===== src/rtl/uart_rx.sv =====
// Memory-mapped 8N1 UART receiver with a small receive FIFO and sticky error flags.
// Define UART_RX_PARITY_EN to receive 8E1 frames with a parity check and STATUS[4].
module uart_rx #(
    parameter int CLK_HZ     = 12000000,
    parameter int BAUD       = 115200,
    parameter int FIFO_DEPTH = 8
) (
    input  logic       clk,
    input  logic       rst_n,
    input  logic [4:0] addr,
    input  logic       rd_en,
    output logic [7:0] rd_data,
    output logic       rd_valid,
    input  logic       wr_en,
    input  logic [7:0] wr_data,
    input  logic       rx
);

    localparam int DIV_RAW = CLK_HZ / BAUD;
    localparam int DIV     = (DIV_RAW < 4) ? 4 : DIV_RAW;
    localparam int CW      = $clog2(DIV) + 1;
    localparam int AW      = $clog2(FIFO_DEPTH);

    localparam logic [CW-1:0] CNT_FULL = CW'(DIV - 1);
    localparam logic [CW-1:0] CNT_HALF = CW'(DIV / 2);

    localparam logic [2:0] ADDR_DATA   = 3'd0;
    localparam logic [2:0] ADDR_STATUS = 3'd4;

    typedef enum logic [2:0] {
        S_IDLE,
        S_START,
        S_DATA,
        S_PARITY,
        S_STOP,
        S_BREAK
    } state_t;

    // ------------------------------------------------------------------
    // Input synchronizer and edge detection
    // ------------------------------------------------------------------
    logic [1:0] sync_reg;
    logic       rx_prev_reg;
    logic       rx_s;
    logic       fall_edge;

    assign rx_s      = sync_reg[1];
    assign fall_edge = rx_prev_reg & ~rx_s;

    always_ff @(posedge clk or negedge rst_n) begin
        if (!rst_n) begin
            sync_reg    <= 2'b11;
            rx_prev_reg <= 1'b1;
        end else begin
            sync_reg    <= {sync_reg[0], rx};
            rx_prev_reg <= rx_s;
        end
    end

    // ------------------------------------------------------------------
    // Receive FSM
    // ------------------------------------------------------------------
    state_t          state_reg, state_next;
    logic [CW-1:0]   cnt_reg, cnt_next;
    logic [7:0]      shift_reg, shift_next;
    logic [2:0]      bit_reg, bit_next;
    logic            par_bad_reg, par_bad_next;
    logic            expire;
    logic            push;
    logic            set_frame;
    logic            set_par;

    assign expire = (cnt_reg == '0);

    always_ff @(posedge clk or negedge rst_n) begin
        if (!rst_n) begin
            state_reg   <= S_IDLE;
            cnt_reg     <= '0;
            shift_reg   <= '0;
            bit_reg     <= '0;
            par_bad_reg <= 1'b0;
        end else begin
            state_reg   <= state_next;
            cnt_reg     <= cnt_next;
            shift_reg   <= shift_next;
            bit_reg     <= bit_next;
            par_bad_reg <= par_bad_next;
        end
    end

    always_comb begin
        state_next   = state_reg;
        cnt_next     = expire ? cnt_reg : cnt_reg - CW'(1);
        shift_next   = shift_reg;
        bit_next     = bit_reg;
        par_bad_next = par_bad_reg;
        push         = 1'b0;
        set_frame    = 1'b0;
        set_par      = 1'b0;

        case (state_reg)
            S_IDLE: begin
                if (fall_edge) begin
                    state_next = S_START;
                    cnt_next   = CNT_HALF;
                end
            end

            S_START: begin
                if (expire) begin
                    if (!rx_s) begin
                        state_next   = S_DATA;
                        cnt_next     = CNT_FULL;
                        bit_next     = 3'd0;
                        par_bad_next = 1'b0;
                    end else begin
                        state_next = S_IDLE;
                    end
                end
            end

            S_DATA: begin
                if (expire) begin
                    shift_next = {rx_s, shift_reg[7:1]};
                    cnt_next   = CNT_FULL;
                    bit_next   = bit_reg + 3'd1;
                    if (bit_reg == 3'd7) begin
`ifdef UART_RX_PARITY_EN
                        state_next = S_PARITY;
`else
                        state_next = S_STOP;
`endif
                    end
                end
            end

`ifdef UART_RX_PARITY_EN
            S_PARITY: begin
                // Even parity: data bits plus parity bit must hold an even number of ones.
                if (expire) begin
                    par_bad_next = (^shift_reg) ^ rx_s;
                    cnt_next     = CNT_FULL;
                    state_next   = S_STOP;
                end
            end
`endif

            S_STOP: begin
                if (expire) begin
                    set_par = par_bad_reg;
                    if (rx_s) begin
                        push       = ~par_bad_reg;
                        state_next = S_IDLE;
                    end else begin
                        set_frame  = 1'b1;
                        state_next = S_BREAK;
                    end
                end
            end

            S_BREAK: begin
                // A low line here is a break, not a new start bit.
                if (rx_s) begin
                    state_next = S_IDLE;
                end
            end

            default: begin
                state_next = S_IDLE;
            end
        endcase
    end

    // ------------------------------------------------------------------
    // Receive FIFO (pointers carry one extra wrap bit)
    // ------------------------------------------------------------------
    logic [7:0]  mem [FIFO_DEPTH];
    logic [AW:0] wr_ptr_reg, rd_ptr_reg;
    logic        empty;
    logic        full;
    logic        sel_data;
    logic        sel_status;
    logic        pop;
    logic        push_ok;
    logic        ovr_set;

    assign empty = (wr_ptr_reg == rd_ptr_reg);
    assign full  = (wr_ptr_reg[AW] != rd_ptr_reg[AW]) &&
                   (wr_ptr_reg[AW-1:0] == rd_ptr_reg[AW-1:0]);

    assign sel_data   = (addr[2:0] == ADDR_DATA);
    assign sel_status = (addr[2:0] == ADDR_STATUS);

    // A pop in the same cycle frees the slot, so a push into a full FIFO succeeds.
    assign pop     = rd_en & sel_data & ~empty;
    assign push_ok = push & (~full | pop);
    assign ovr_set = push & full & ~pop;

    always_ff @(posedge clk) begin
        if (push_ok) begin
            mem[wr_ptr_reg[AW-1:0]] <= shift_reg;
        end
    end

    always_ff @(posedge clk or negedge rst_n) begin
        if (!rst_n) begin
            wr_ptr_reg <= '0;
            rd_ptr_reg <= '0;
        end else begin
            if (push_ok) begin
                wr_ptr_reg <= wr_ptr_reg + (AW+1)'(1);
            end
            if (pop) begin
                rd_ptr_reg <= rd_ptr_reg + (AW+1)'(1);
            end
        end
    end

    // ------------------------------------------------------------------
    // Sticky status flags (set wins over a simultaneous clear)
    // ------------------------------------------------------------------
    logic ovr_reg;
    logic frame_reg;
    logic par_err;
    logic clr;

    assign clr = wr_en & sel_status;

    always_ff @(posedge clk or negedge rst_n) begin
        if (!rst_n) begin
            ovr_reg   <= 1'b0;
            frame_reg <= 1'b0;
        end else begin
            ovr_reg   <= ovr_set   | (ovr_reg   & ~(clr & wr_data[2]));
            frame_reg <= set_frame | (frame_reg & ~(clr & wr_data[3]));
        end
    end

`ifdef UART_RX_PARITY_EN
    logic par_err_reg;

    always_ff @(posedge clk or negedge rst_n) begin
        if (!rst_n) begin
            par_err_reg <= 1'b0;
        end else begin
            par_err_reg <= set_par | (par_err_reg & ~(clr & wr_data[4]));
        end
    end

    assign par_err = par_err_reg;

    logic unused_bits;
    assign unused_bits = &{1'b0, addr[4:3], wr_data[7:5], wr_data[1:0]};
`else
    assign par_err = 1'b0;

    logic unused_bits;
    assign unused_bits = &{1'b0, addr[4:3], wr_data[7:4], wr_data[1:0], set_par};
`endif

    // ------------------------------------------------------------------
    // Bus read path
    // ------------------------------------------------------------------
    logic [7:0] status;
    logic [7:0] rd_mux;
    logic [7:0] rd_data_reg;
    logic       rd_valid_reg;

    assign status = {3'b000, par_err, frame_reg, ovr_reg, full, ~empty};

    always_comb begin
        rd_mux = 8'h00;
        if (sel_data) begin
            rd_mux = empty ? 8'h00 : mem[rd_ptr_reg[AW-1:0]];
        end else if (sel_status) begin
            rd_mux = status;
        end
    end

    always_ff @(posedge clk or negedge rst_n) begin
        if (!rst_n) begin
            rd_data_reg  <= 8'h00;
            rd_valid_reg <= 1'b0;
        end else begin
            rd_valid_reg <= rd_en;
            if (rd_en) begin
                rd_data_reg <= rd_mux;
            end
        end
    end

    assign rd_data  = rd_data_reg;
    assign rd_valid = rd_valid_reg;

endmodule

===== config.mk =====
export PLATFORM = ihp-sg13g2
export DESIGN_NAME = uart_rx
export DESIGN_NICKNAME = d
export VERILOG_FILES = /design/src/rtl/uart_rx.sv
export SDC_FILE = /design/constraint.sdc
export NUM_CORES = 1
export LEC_CHECK = 0
export BUFFER_PORTS_ARGS = -buffer_cell sg13g2_buf_2
export CORE_MARGIN = 20
export CORE_UTILIZATION = 45
export DETAILED_ROUTE_END_ITERATION = 7
export PLACE_DENSITY = 0.73
export SETUP_SLACK_MARGIN = 0.3
export SKIP_CTS_REPAIR_TIMING = 1
export SLEW_MARGIN = 25
export SYNTH_ARGS = -nofsm -noshare
export SYNTH_HDL_FRONTEND = slang
export SYNTH_SLANG_ARGS = --single-unit

===== constraint.sdc =====
create_clock -name clk -period 1.9 [get_ports clk]
set_clock_uncertainty 0.15 [all_clocks]
set_input_delay 0 -clock clk [delete_from_list [all_inputs] [get_ports clk]]
set_output_delay 0 -clock clk [all_outputs]
set_load 0.1 [all_outputs]

# Word-level counts from Yosys, hierarchy flattened

Memories as Yosys holds them, arrays and structs flattened.
Index checks and enable logic that the tools add are counted.

Multiply operators: 0
Bitwise operators: 20
Mux-type cells: 30
Div/mod/pow operators: 0
$add $sub $neg: 4
Order comparisons: 0
Equal/unequal tests: 16
Reductions and logical operators: 8
Shift-type cells: 0

Operators with widths:

| cell                | count |
|---|---|
| $mux 8              | 7 |
| $mux 3              | 10 |
| $pmux 8 s3          | 1 |
| $pmux 3 s5          | 1 |
| $ne 2x2->1 const B  | 7 |
| $eq 3x3->1 const B  | 4 |
| $and 1x1->1         | 11 |
| $add 4x1->4 const B | 2 |
| $logic_not 8->1     | 1 |
| $mux 1              | 8 |
| $sub 8x1->8 const B | 1 |
| $logic_not 3->1     | 2 |
| $not 1->1           | 6 |
| $pmux 3 s2          | 1 |
| $reduce_and 6->1    | 1 |
| $eq 4x4->1          | 1 |
| $mux 4              | 1 |
| $reduce_and 4->1    | 1 |
| $add 3x1->3 const B | 1 |
| $eq 3x1->1 const B  | 1 |
| $eq 3x2->1 const B  | 1 |
| $eq 3x3->1          | 1 |
| $or 1x1->1          | 3 |
| $mux 2              | 1 |
| other kinds (4)     | 4 |

Memories kept: 1
Memory bits (writable): 64
Bits in latches: 0
ROM bits: 0
Bits of input ports: 18
Output and inout bits: 9
Register bits after elaboration: 44

Memories:

| name | words | bits a word | rd ports | clocked after Yosys merged registers in | write ports | line | source |
|---|---|---|---|---|---|---|---|
| mem  | 8     | 8           | 1        | 0                                       | 1           | 177  | `logic [7:0] mem [FIFO_DEPTH];` |

# Depth between registers and ports, before layout

Gate-level depths: netlist of run 1.

Depth in word-level cells: 7
Depth in mapped cells: 8
Depth with buffers taken out: 5

# Least setup slack after synthesis of run 1

Ideal clock, no wire load.

Path type: register -> register
From: register cnt_reg[0]
To: memory mem[0][7]
Cell stages (with the launch flop): 8
Arrival: 1.294 ns
Setup slack: 0.334 ns
Library setup time: 0.122 ns
Buffers on the path: 2
Data required time: 1.628 ns
Cells stage by stage: dfrbpq_1 nor4_2 nand4_1 a21o_1 buf_2 nor4_2 buf_4 mux2_1

Cells in the longest elaborated chain, start to end: 6

Ends and longest elaborated chain:

| what                         | line | source |
|---|---|---|
| from (decl)                  | 64   | `logic [CW-1:0] cnt_reg, cnt_next;` |
| from (signal assigned)       | 84   | `cnt_reg <= cnt_next;` |
| $logic_not 8->1              | 73   | `assign expire = (cnt_reg == '0);` |
| $mux 1                       | 149  | `if (expire) begin` |
| $mux 1                       | 101  | `case (state_reg)` |
| $and 1x1->1                  | 196  | `assign push_ok = push & (~full \| pop);` |
| $mux 1                       | 200  | `if (push_ok) begin` |
| $mux 1 (not written as such) | 201  | `mem[wr_ptr_reg[AW-1:0]] <= shift_reg;` |
| to (decl)                    | 177  |  |

Every way passes these cells.

# Worst setup path in the final report of run 1

From: input port addr[0]
To: register ovr_reg

Cells in the longest elaborated chain, start to end: 6
Elaborated cells between the ends (all ways): 11
Classes of those cells: eq/ne: 1; bitwise: 9; reduce/logical: 1

Ends and longest elaborated chain:

| what                                                 | line     | source |
|---|---|---|
| from (decl)                                          | 10       | `input logic [4:0] addr,` |
| $eq 3x3->1 / $logic_not 3->1 (equally long branches) | 192, 191 |  |
| $and 1x1->1, on equally long branches                | 227, 195 |  |
| $and 1x1->1, on equally long branches                | 234, 195 |  |
| $not 1->1, on equally long branches                  | 234, 197 |  |
| $and 1x1->1, on equally long branches                | 234, 197 |  |
| $or 1x1->1 *                                         | 234      | `ovr_reg <= ovr_set \| (ovr_reg & ~(clr & wr_data[2]));` |
| to (signal assigned)                                 | 234      |  |
| to (decl)                                            | 222      | `logic ovr_reg;` |

Every way passes the cells marked *; elsewhere a longest branch is shown, timed or not.
A chain may end at the register's enable or synchronous reset.

==> flow_summary.yaml, run 1 <==
final_layout:
  multi_input_area_sq_mm: 0.00342
  final_cell_area_sq_mm: 0.0108
  final_cell_mix: "dfrbpq_1, mux2_1, tiehi"
  fin_cells: 508
  area_growth_syn_to_layout_pct: 19.2
  drive_gt1_share_pct: 12.6
  n_antenna_cell: 0
  final_common_cell: "dfrbpq_1"
  fin_nets: 524
  seq_area_sq_mm: 0.00530
  fin_util_pct: 56.0
  largest_reg_flops: 64
  fill_cells: 941
timing:
  drv_slew: 0
  min_period_over_period_pct: 84.6
  period_needed_ns: 1.61
  worst_pin_slew_ns: 0.377
  tns_ns: 0
  fanout_violations: 1
  rsz0062_at_grt: "true"
  max_freq_mhz: 622
  hold_ws_ns: -0.00447
  max-slew-margin-rel_pct: 85.0
  hold_viol: 1
  setup_viol: 0
die:
  chipWidth_microns: 182
  pin_count: 27
  taps: 0
  start_util_pct: 47.0
  floorplan.rows: 36
  dieArea_sq_mm: 0.0331
  design.core.area_sq_mm: 0.0193
  fp.dieH_microns: 182
power_and_ir_drop:
  power.switching_w: 0.000825
  leakage_nw: 608
  ir_worst_vdd_v: 0.00414
  pwr-share-seq_pct: 60.3
  power_w: 0.00543
  p_comb_share_pct: 4.8
  switching_share_pct: 15.2
  clkPwrFrac_pct: 34.9
  p_int_w: 0.00460
  power.density_mw_per_mm2: 503
place:
  postPlaceCellArea_sq_mm: 0.00969
  port_buffers: 18
  gp_congestion: 0.474
  place_hpwl_mm: 9.74
  dp_cells: 470
worst_setup_path:
  r2r_cells: 8
  cp-end-kind: "register"
  crit_arrival_ns: 1.63
  r2r-start: "cnt_reg[1]$_DFF_PN0_"
  cp.required_ns: 1.93
  crit_type: "in -> reg"
  start_kind: "input port"
  r2r_end: "mem[6][1]$_DFFE_PP_"
  rrSetupSlack_ns: 0.32
  path_max_fanout: 3
yosys:
  synth-seq-cells: 108
  ys_warn_count: 1
  synthXorXnorAreaFrac_pct: 2.56
  yosysSeqAreaShare_pct: 58.4
  ys_types: 29
  syn-cell-area_sq_mm: 0.00906
  synth-compound-area-share_pct: 4.49
  synth.area.mux_share_pct: 21.8
  synth-simple-area-share_pct: 8.70
  synth_comb_area_leader: "multiplexers"
  syn_area_per_cell_sq_um: 23.9
  syn_inst: 379
status:
  failed_checks: "hold timing, fanout limit"
  status: "complete, but fails checks"
clock_network:
  htreeDepth: 4
  cts_tree: "done"
  clockBufferDepth: 2
  cts_sinks: 108
  cts_made_buffers: 17
  cts_root_buffer: "buf_8"
  cts.clk_slew.worst_paths_ns: 0.03
  worstSkewPairLatency_ns: 0.29
route:
  drtPass1Iterations: 4
  ant_nets: 0
  wirelength_mm: 13.7
  route.detailed.drc: 0
  wire_per_inst_microns: 27.1
  viasPerCell: 6.15
  vias: 3125
  first_iter_violations: 151
hold_path:
  hold_start: "addr[2]"
  whs_path_depth: 6
  hp-class: "in -> reg"
  hold_end: "rd_ptr_reg[1]$_DFFE_PN0P_"
job:
  cap_violations: 0
grt:
  grt.total_usage_pct: 5.66
  grt_pass1_vias: 3318
  grt_first_pass_wirelength_mm: 21.4
  grt_remaining_overflow: 0
  antenna_found_initial: 0
  grt_max_degree: 17
-- worst max-delay path: stages --
cell           delay, ns
dlygate4sd3_1       0.36
buf_2               0.09
nor2_1              0.10
and2_1              0.15
nand3_1             0.08
dlygate4sd3_1       0.39
nand2_1             0.05
o21ai_1             0.04
dlygate4sd3_1       0.38
-- power by group through the flow --
stage	clock network (W)	registers [W]	logic, W
2_1_floorplan	0	0.00329	0.000160
3_3_place_gp	0	0.00328	0.000230
3_5_place_dp	0	0.00329	0.000238
4_1_cts	0.00192	0.00326	0.000240
5_1_grt	0.00199	0.00328	0.000292
6_report	0.00189	0.00327	0.000263
-- through the flow --
stage,hold WS [ns],worst slack (ns)
floorplan,-0.118,0.334
global placement,-0.0411,0.176
detailed placement,-0.0388,0.169
CTS,-0.359,0.133
global route,0.0176,0.261
finish,-0.00447,0.292
-- layer usage --
metal	GRT usage (%)	up-vias	wire length (microns)
Metal2	13.8	1431	7340
Metal5	0	-	0
Metal3	9.33	51	6070
Metal4	0.0541	0	336
Metal1	-	1643	-
-- cells in the mapped netlist, drive strengths merged --
| master | n | area, sq um |
|---|---|---|
| dfrbpq | 108 | 5290 |
| mux2 | 75 | 1360 |
| buf | 35 | 323 |
| o21ai | 22 | 200 |
| mux4 | 16 | 610 |
| nor2 | 15 | 109 |
| nor2b | 13 | 118 |
| a21oi | 12 | 114 |
| xnor2 | 10 | 145 |
| nand2 | 8 | 58.1 |
| nand2b | 8 | 72.6 |
| nor4 | 8 | 142 |
| inv | 7 | 38.1 |
| nand4 | 7 | 76.2 |
| nand3 | 6 | 54.4 |
| xor2 | 6 | 87.1 |
| a22oi | 5 | 54.2 |
| and2 | 5 | 45.4 |
| a21o | 3 | 38.1 |
| and3 | 2 | 25.4 |
| nand3b | 2 | 25.4 |
| nor3 | 2 | 18.1 |
| or4 | 2 | 29.0 |
| and4 | 1 | 14.5 |
| tiehi | 1 | 7.26 |
-- logic make-up after synthesis --
group	Yosys count
simple gates	79
buf+inv	42
xor+xnor	16
flops	108
compound gates	42
mux	91
other cells	1
-- final cells by class --
cell class	instances	area share (%)
Clock buffer	17	6.94
Clock inverter	4	0.202
Inverter	7	0.353
Multi-Input combinational cell	228	31.7
Sequential cell	108	49.1
Tie cell	64	4.30
Timing Repair Buffer	80	7.41
-- how the worst max path moves through the flow --
| stage | from | to | depth (start not counted) |
|---|---|---|---|
| finish | addr[0] | ovr_reg$_DFF_PN0_ | 9 |
| global route | addr[0] | ovr_reg$_DFF_PN0_ | 9 |
| CTS | cnt_reg[4]$_DFF_PN0_ | mem[4][6]$_DFFE_PP_ | 7 |
| detailed placement | cnt_reg[5]$_DFF_PN0_ | mem[4][6]$_DFFE_PP_ | 7 |
| global placement | cnt_reg[5]$_DFF_PN0_ | mem[5][3]$_DFFE_PP_ | 7 |
| floorplan | cnt_reg[0]$_DFF_PN0_ | mem[0][7]$_DFFE_PP_ | 7 |
Power figures use the tool's default switching activity.
==> inputs of run 2 (changes only) <==
Settings changed: PLACE_DENSITY 0.73 to 0.75.
Clock period 1.9 ns to 1.3 ns, I/O delays scaled along.
==> flow_summary.yaml, run 2 (synthesized netlist as in run 1, its figures left out) <==
die:
  design.core.area_sq_mm: 0.0193
  taps: 0
  dieArea_sq_mm: 0.0331
  start_util_pct: 47.0
  pin_count: 27
  chipWidth_microns: 182
  floorplan.rows: 36
  fp.dieH_microns: 182
final_layout:
  area_growth_syn_to_layout_pct: 28.3
  seq_area_sq_mm: 0.00530
  final_common_cell: "dfrbpq_1"
  fin_nets: 566
  fin_cells: 561
  fill_cells: 920
  multi_input_area_sq_mm: 0.00351
  final_cell_mix: "dfrbpq_1, mux2_1, buf_1, tiehi, buf_2"
  n_antenna_cell: 0
  final_cell_area_sq_mm: 0.0116
  largest_reg_flops: 64
  drive_gt1_share_pct: 20.1
  fin_util_pct: 60.3
grt:
  antenna_found_initial: 0
  grt_first_pass_wirelength_mm: 22.7
  grt_pass1_vias: 3426
  grt.total_usage_pct: 5.97
  grt_max_degree: 17
  grt_remaining_overflow: 0
timing:
  hold_viol: 0
  min_period_over_period_pct: 119
  rsz0062_at_grt: "true"
  setup_viol: 85
  tns_ns: -13.19
  max_freq_mhz: 646
  period_needed_ns: 1.55
  drv_slew: 0
  worst_pin_slew_ns: 0.290
  fanout_violations: 1
  setup_slack_ns: -0.249
  max-slew-margin-rel_pct: 88.4
clock_network:
  cts_sinks: 108
  cts_root_buffer: "buf_8"
  cts.clk_slew.worst_paths_ns: 0.03
  htreeDepth: 4
  worstSkewPairLatency_ns: 0.29
  clockBufferDepth: 2
  cts_tree: "done"
  cts_made_buffers: 17
worst_setup_path:
  start_kind: "register"
  r2r-start: "cnt_reg[3]$_DFF_PN0_"
  crit_type: "reg -> reg"
  r2r_end: "mem[3][4]$_DFFE_PP_"
  cp.required_ns: 1.33
  cp-end-kind: "register"
  rrSetupSlack_ns: -0.25
  r2r_cells: 7
  endpoint: "mem[3][4]$_DFFE_PP_"
  crit_arrival_ns: 1.57
  startpoint: "cnt_reg[3]$_DFF_PN0_"
  path_max_fanout: 5
power_and_ir_drop:
  leakage_nw: 570
  ir_worst_vdd_v: 0.0100
  power.density_mw_per_mm2: 707
  power_w: 0.00822
route:
  wirelength_mm: 15.0
  ant_nets: 0
  drt-metal2-wl_mm: 8.49
  vias: 3298
  drtPass1Iterations: 4
  wire_per_inst_microns: 26.7
  first_iter_violations: 226
  viasPerCell: 5.88
  wl_metal3_mm: 6.19
  wl_metal4_microns: 303
  route.detailed.drc: 0
place:
  dp_cells: 504
  gp_congestion: 0.478
  place_hpwl_mm: 10.7
  port_buffers: 18
  postPlaceCellArea_sq_mm: 0.0101
status:
  status: "complete, but fails checks"
  failed_checks: "fanout limit, setup timing"
hold_path:
  whs_path_depth: 3
  hp-class: "in -> reg"
job:
  cap_violations: 0
==> run 2: changes by cell type in the layout (fill, tap and decap cells not counted), sizes merged <==
cell,previous run,this run
buf,84,141
dlygate4sd3,13,9
==> run 2: power by group <==
group	switching, W	internal (W)
combinational	0.000300	0.000278
clock	0.000951	0.00195
sequential	0.0000533	0.00469
==> run 2: per-layer routing <==
layer   part of all wire (%)  global-route usage (%)
Metal2                    57                    15.5
Metal3                    41                    9.15
Metal4                   2.0                       0
Metal5                     0                       0
==> run 2: cell type report <==
class	instances	share of cell area (%)
clock inverter	4	0.187
tie	64	4.00
sequential	108	45.6
timing repair buffer	122	12.5
clock buffer	28	7.14
inverter	7	0.328
multi-input combinational	228	30.2
==> run 2: worst min-delay path by stage <==
stage	from	slack, ns	to
4_1_cts	rx	-0.36	sync_reg[0]$_DFF_PN1_
3_5_place_dp	rx	-0.04	sync_reg[0]$_DFF_PN1_
3_3_place_gp	rx	-0.04	sync_reg[0]$_DFF_PN1_
5_1_grt	rx	0.008	sync_reg[0]$_DFF_PN1_
2_1_floorplan	rd_en	-0.12	rd_valid$_DFF_PN0_
6_report	rx	0.02	sync_reg[0]$_DFF_PN1_
==> run 2: through the flow <==
step / worst slack (ns) / hold WS, ns
final: -0.249 / 0.0234
after global routing: -0.321 / 0.00773
after CTS: -0.289 / -0.356
after detailed placement: -0.283 / -0.0417
after global placement: -0.261 / -0.0424
after floorplan: -0.221 / -0.118
==> run 2: critical path, stage by stage, from the launching register on <==
cell      delay [ns]
dfrbpq_2        0.19
nor4_2          0.18
nand4_1         0.13
buf_2           0.12
a21o_2          0.18
nor4_2          0.14
buf_4           0.17
mux2_1          0.17
==> inputs of run 3 (changes only) <==
Settings changed: CORE_ASPECT_RATIO set to 1.4, CTS_BUF_LIST set to sg13g2_buf_4, SETUP_SLACK_MARGIN 0.3 to 0.2.
==> flow_summary.yaml, run 3 (synthesized netlist as in run 1, its figures left out) <==
clock_network:
  htreeDepth: 4
  cts_tree: "done"
  cts_made_buffers: 17
  cts.clk_slew.worst_paths_ns: 0.06
  clockBufferDepth: 2
  cts_sinks: 108
  worstSkewPairLatency_ns: 0.30
  cts_root_buffer: "buf_4"
timing:
  setup_slack_ns: -0.239
  setup_viol: 68
  rsz0062_at_grt: "true"
  min_period_over_period_pct: 118
  max_freq_mhz: 650
  hold_viol: 3
  fanout_violations: 1
  hold_ws_ns: -0.0606
  worst_pin_slew_ns: 0.246
  max-slew-margin-rel_pct: 90.2
  tns_ns: -13.21
  period_needed_ns: 1.54
  drv_slew: 0
route:
  viasPerCell: 6.01
  drt-metal2-wl_mm: 8.17
  route.detailed.drc: 0
  drtPass1Iterations: 4
  wire_per_inst_microns: 26.0
  wl_metal3_mm: 5.73
  ant_nets: 0
  vias: 3301
  wl_metal4_microns: 377
  first_iter_violations: 175
  wirelength_mm: 14.3
hold_path:
  whs_path_depth: 5
  hold_start: "rd_en"
  hp-class: "in -> reg"
  hold_end: "ovr_reg$_DFF_PN0_"
worst_setup_path:
  cp_cell_sequence: "nor4_2, nand4_1, buf_2, a21oi_2, nand4_1, buf_4, mux2_1"
  critPathSlowestCell: "dfrbpq_1"
  rrSetupSlack_ns: -0.24
  r2r_cells: 7
  start_kind: "register"
  r2r-start: "cnt_reg[7]$_DFF_PN0_"
  path_max_fanout: 7
  path_delay_family: "simple AND/OR/NAND/NOR gates"
  r2r_end: "mem[7][7]$_DFFE_PP_"
  critPathBufInv: 2
  crit_arrival_ns: 1.57
  crit_type: "reg -> reg"
  crit_top_cell: "nand4_1"
  cpPeakStageDelay_ns: 0.19
  cp-end-kind: "register"
  cp.required_ns: 1.34
final_layout:
  final_cell_mix: "dfrbpq_1, mux2_1, tiehi"
  fin_cells: 549
  fin_nets: 565
  n_antenna_cell: 0
  drive_gt1_share_pct: 18.4
  fill_cells: 948
  final_common_cell: "dfrbpq_1"
  fin_util_pct: 56.2
  area_growth_syn_to_layout_pct: 20.6
  largest_reg_flops: 64
power_and_ir_drop:
  power.density_mw_per_mm2: 584
  leakage_nw: 608
  power_w: 0.00638
  ir_worst_vdd_v: 0.0106
die:
  chipWidth_microns: 160
  pin_count: 27
  taps: 0
  floorplan.rows: 43
  dieArea_sq_mm: 0.0332
  fp.dieH_microns: 208
  design.core.area_sq_mm: 0.0194
  start_util_pct: 46.6
grt:
  grt_first_pass_wirelength_mm: 21.7
  grt_pass1_vias: 3369
  grt_max_degree: 17
  grt.total_usage_pct: 5.82
  grt_remaining_overflow: 0
  antenna_found_initial: 0
status:
  status: "complete, but fails checks"
  failed_checks: "hold timing, fanout limit, setup timing"
job:
  cap_violations: 0
place:
  gp_congestion: 0.485
  port_buffers: 18
  place_hpwl_mm: 10.6
  dp_cells: 507
## run 3: changes by cell type in the layout (fill, tap and decap cells not counted), moves of 3 or more
cell	previous run	this run
buf_8	17	9
buf_4	6	24
buf_2	35	31
buf_1	64	61
buf_16	19	3
## run 3: worst reg2reg max path, stage delays in order (launching register included)
cell and delay, ns:
dfrbpq_1 0.19, nor4_2 0.16, nand4_1 0.19, buf_2 0.13
a21oi_2 0.11, nand4_1 0.18, buf_4 0.16, mux2_1 0.15
## run 3: how the worst max path moves through the flow
stage                    startpoint                   to  cells after the start
4_1_cts        cnt_reg[4]$_DFF_PN0_  mem[7][7]$_DFFE_PP_                      7
3_3_place_gp   cnt_reg[4]$_DFF_PN0_  mem[7][6]$_DFFE_PP_                      7
5_1_grt        cnt_reg[5]$_DFF_PN0_  mem[7][7]$_DFFE_PP_                      7
3_5_place_dp   cnt_reg[4]$_DFF_PN0_  mem[7][7]$_DFFE_PP_                      7
2_1_floorplan  cnt_reg[1]$_DFF_PN0_  mem[2][7]$_DFFE_PP_                      7
6_report       cnt_reg[7]$_DFF_PN0_  mem[7][7]$_DFFE_PP_                      7
## run 3: stage by stage
stage                     area, sq um  setup WS [ns]
final                           10900         -0.239
after floorplan                  9630         -0.221
after global placement          10100         -0.295
after CTS                       10400         -0.328
after global routing            10900         -0.353
after detailed placement        10100         -0.294
## run 3: power breakdown
part	total, W	switching [W]	internal [W]
Clock	0.00117	0.000678	0.000488
Sequential	0.00471	0.0000499	0.00466
Combinational	0.000502	0.000272	0.000230
Total	0.00638	0.00100	0.00538
## run 3: metal layers
metal	track usage [%]	up-vias	part of all wire, %
Metal3	8.52	68	40
Metal4	0	0	2.6
Metal1	-	1727	-
Metal5	0	-	0
Metal2	15.7	1506	57
## run 3: layout make-up
type                       count  area (sq um)  area share (%)
tie                           64           464            4.25
timing repair buffer         121          1340            12.2
multi-input combinational    228          3510            32.2
sequential                   108          5300            48.5
clock buffer                  17           247            2.26
inverter                       7          38.1           0.349
clock inverter                 4          21.8           0.199
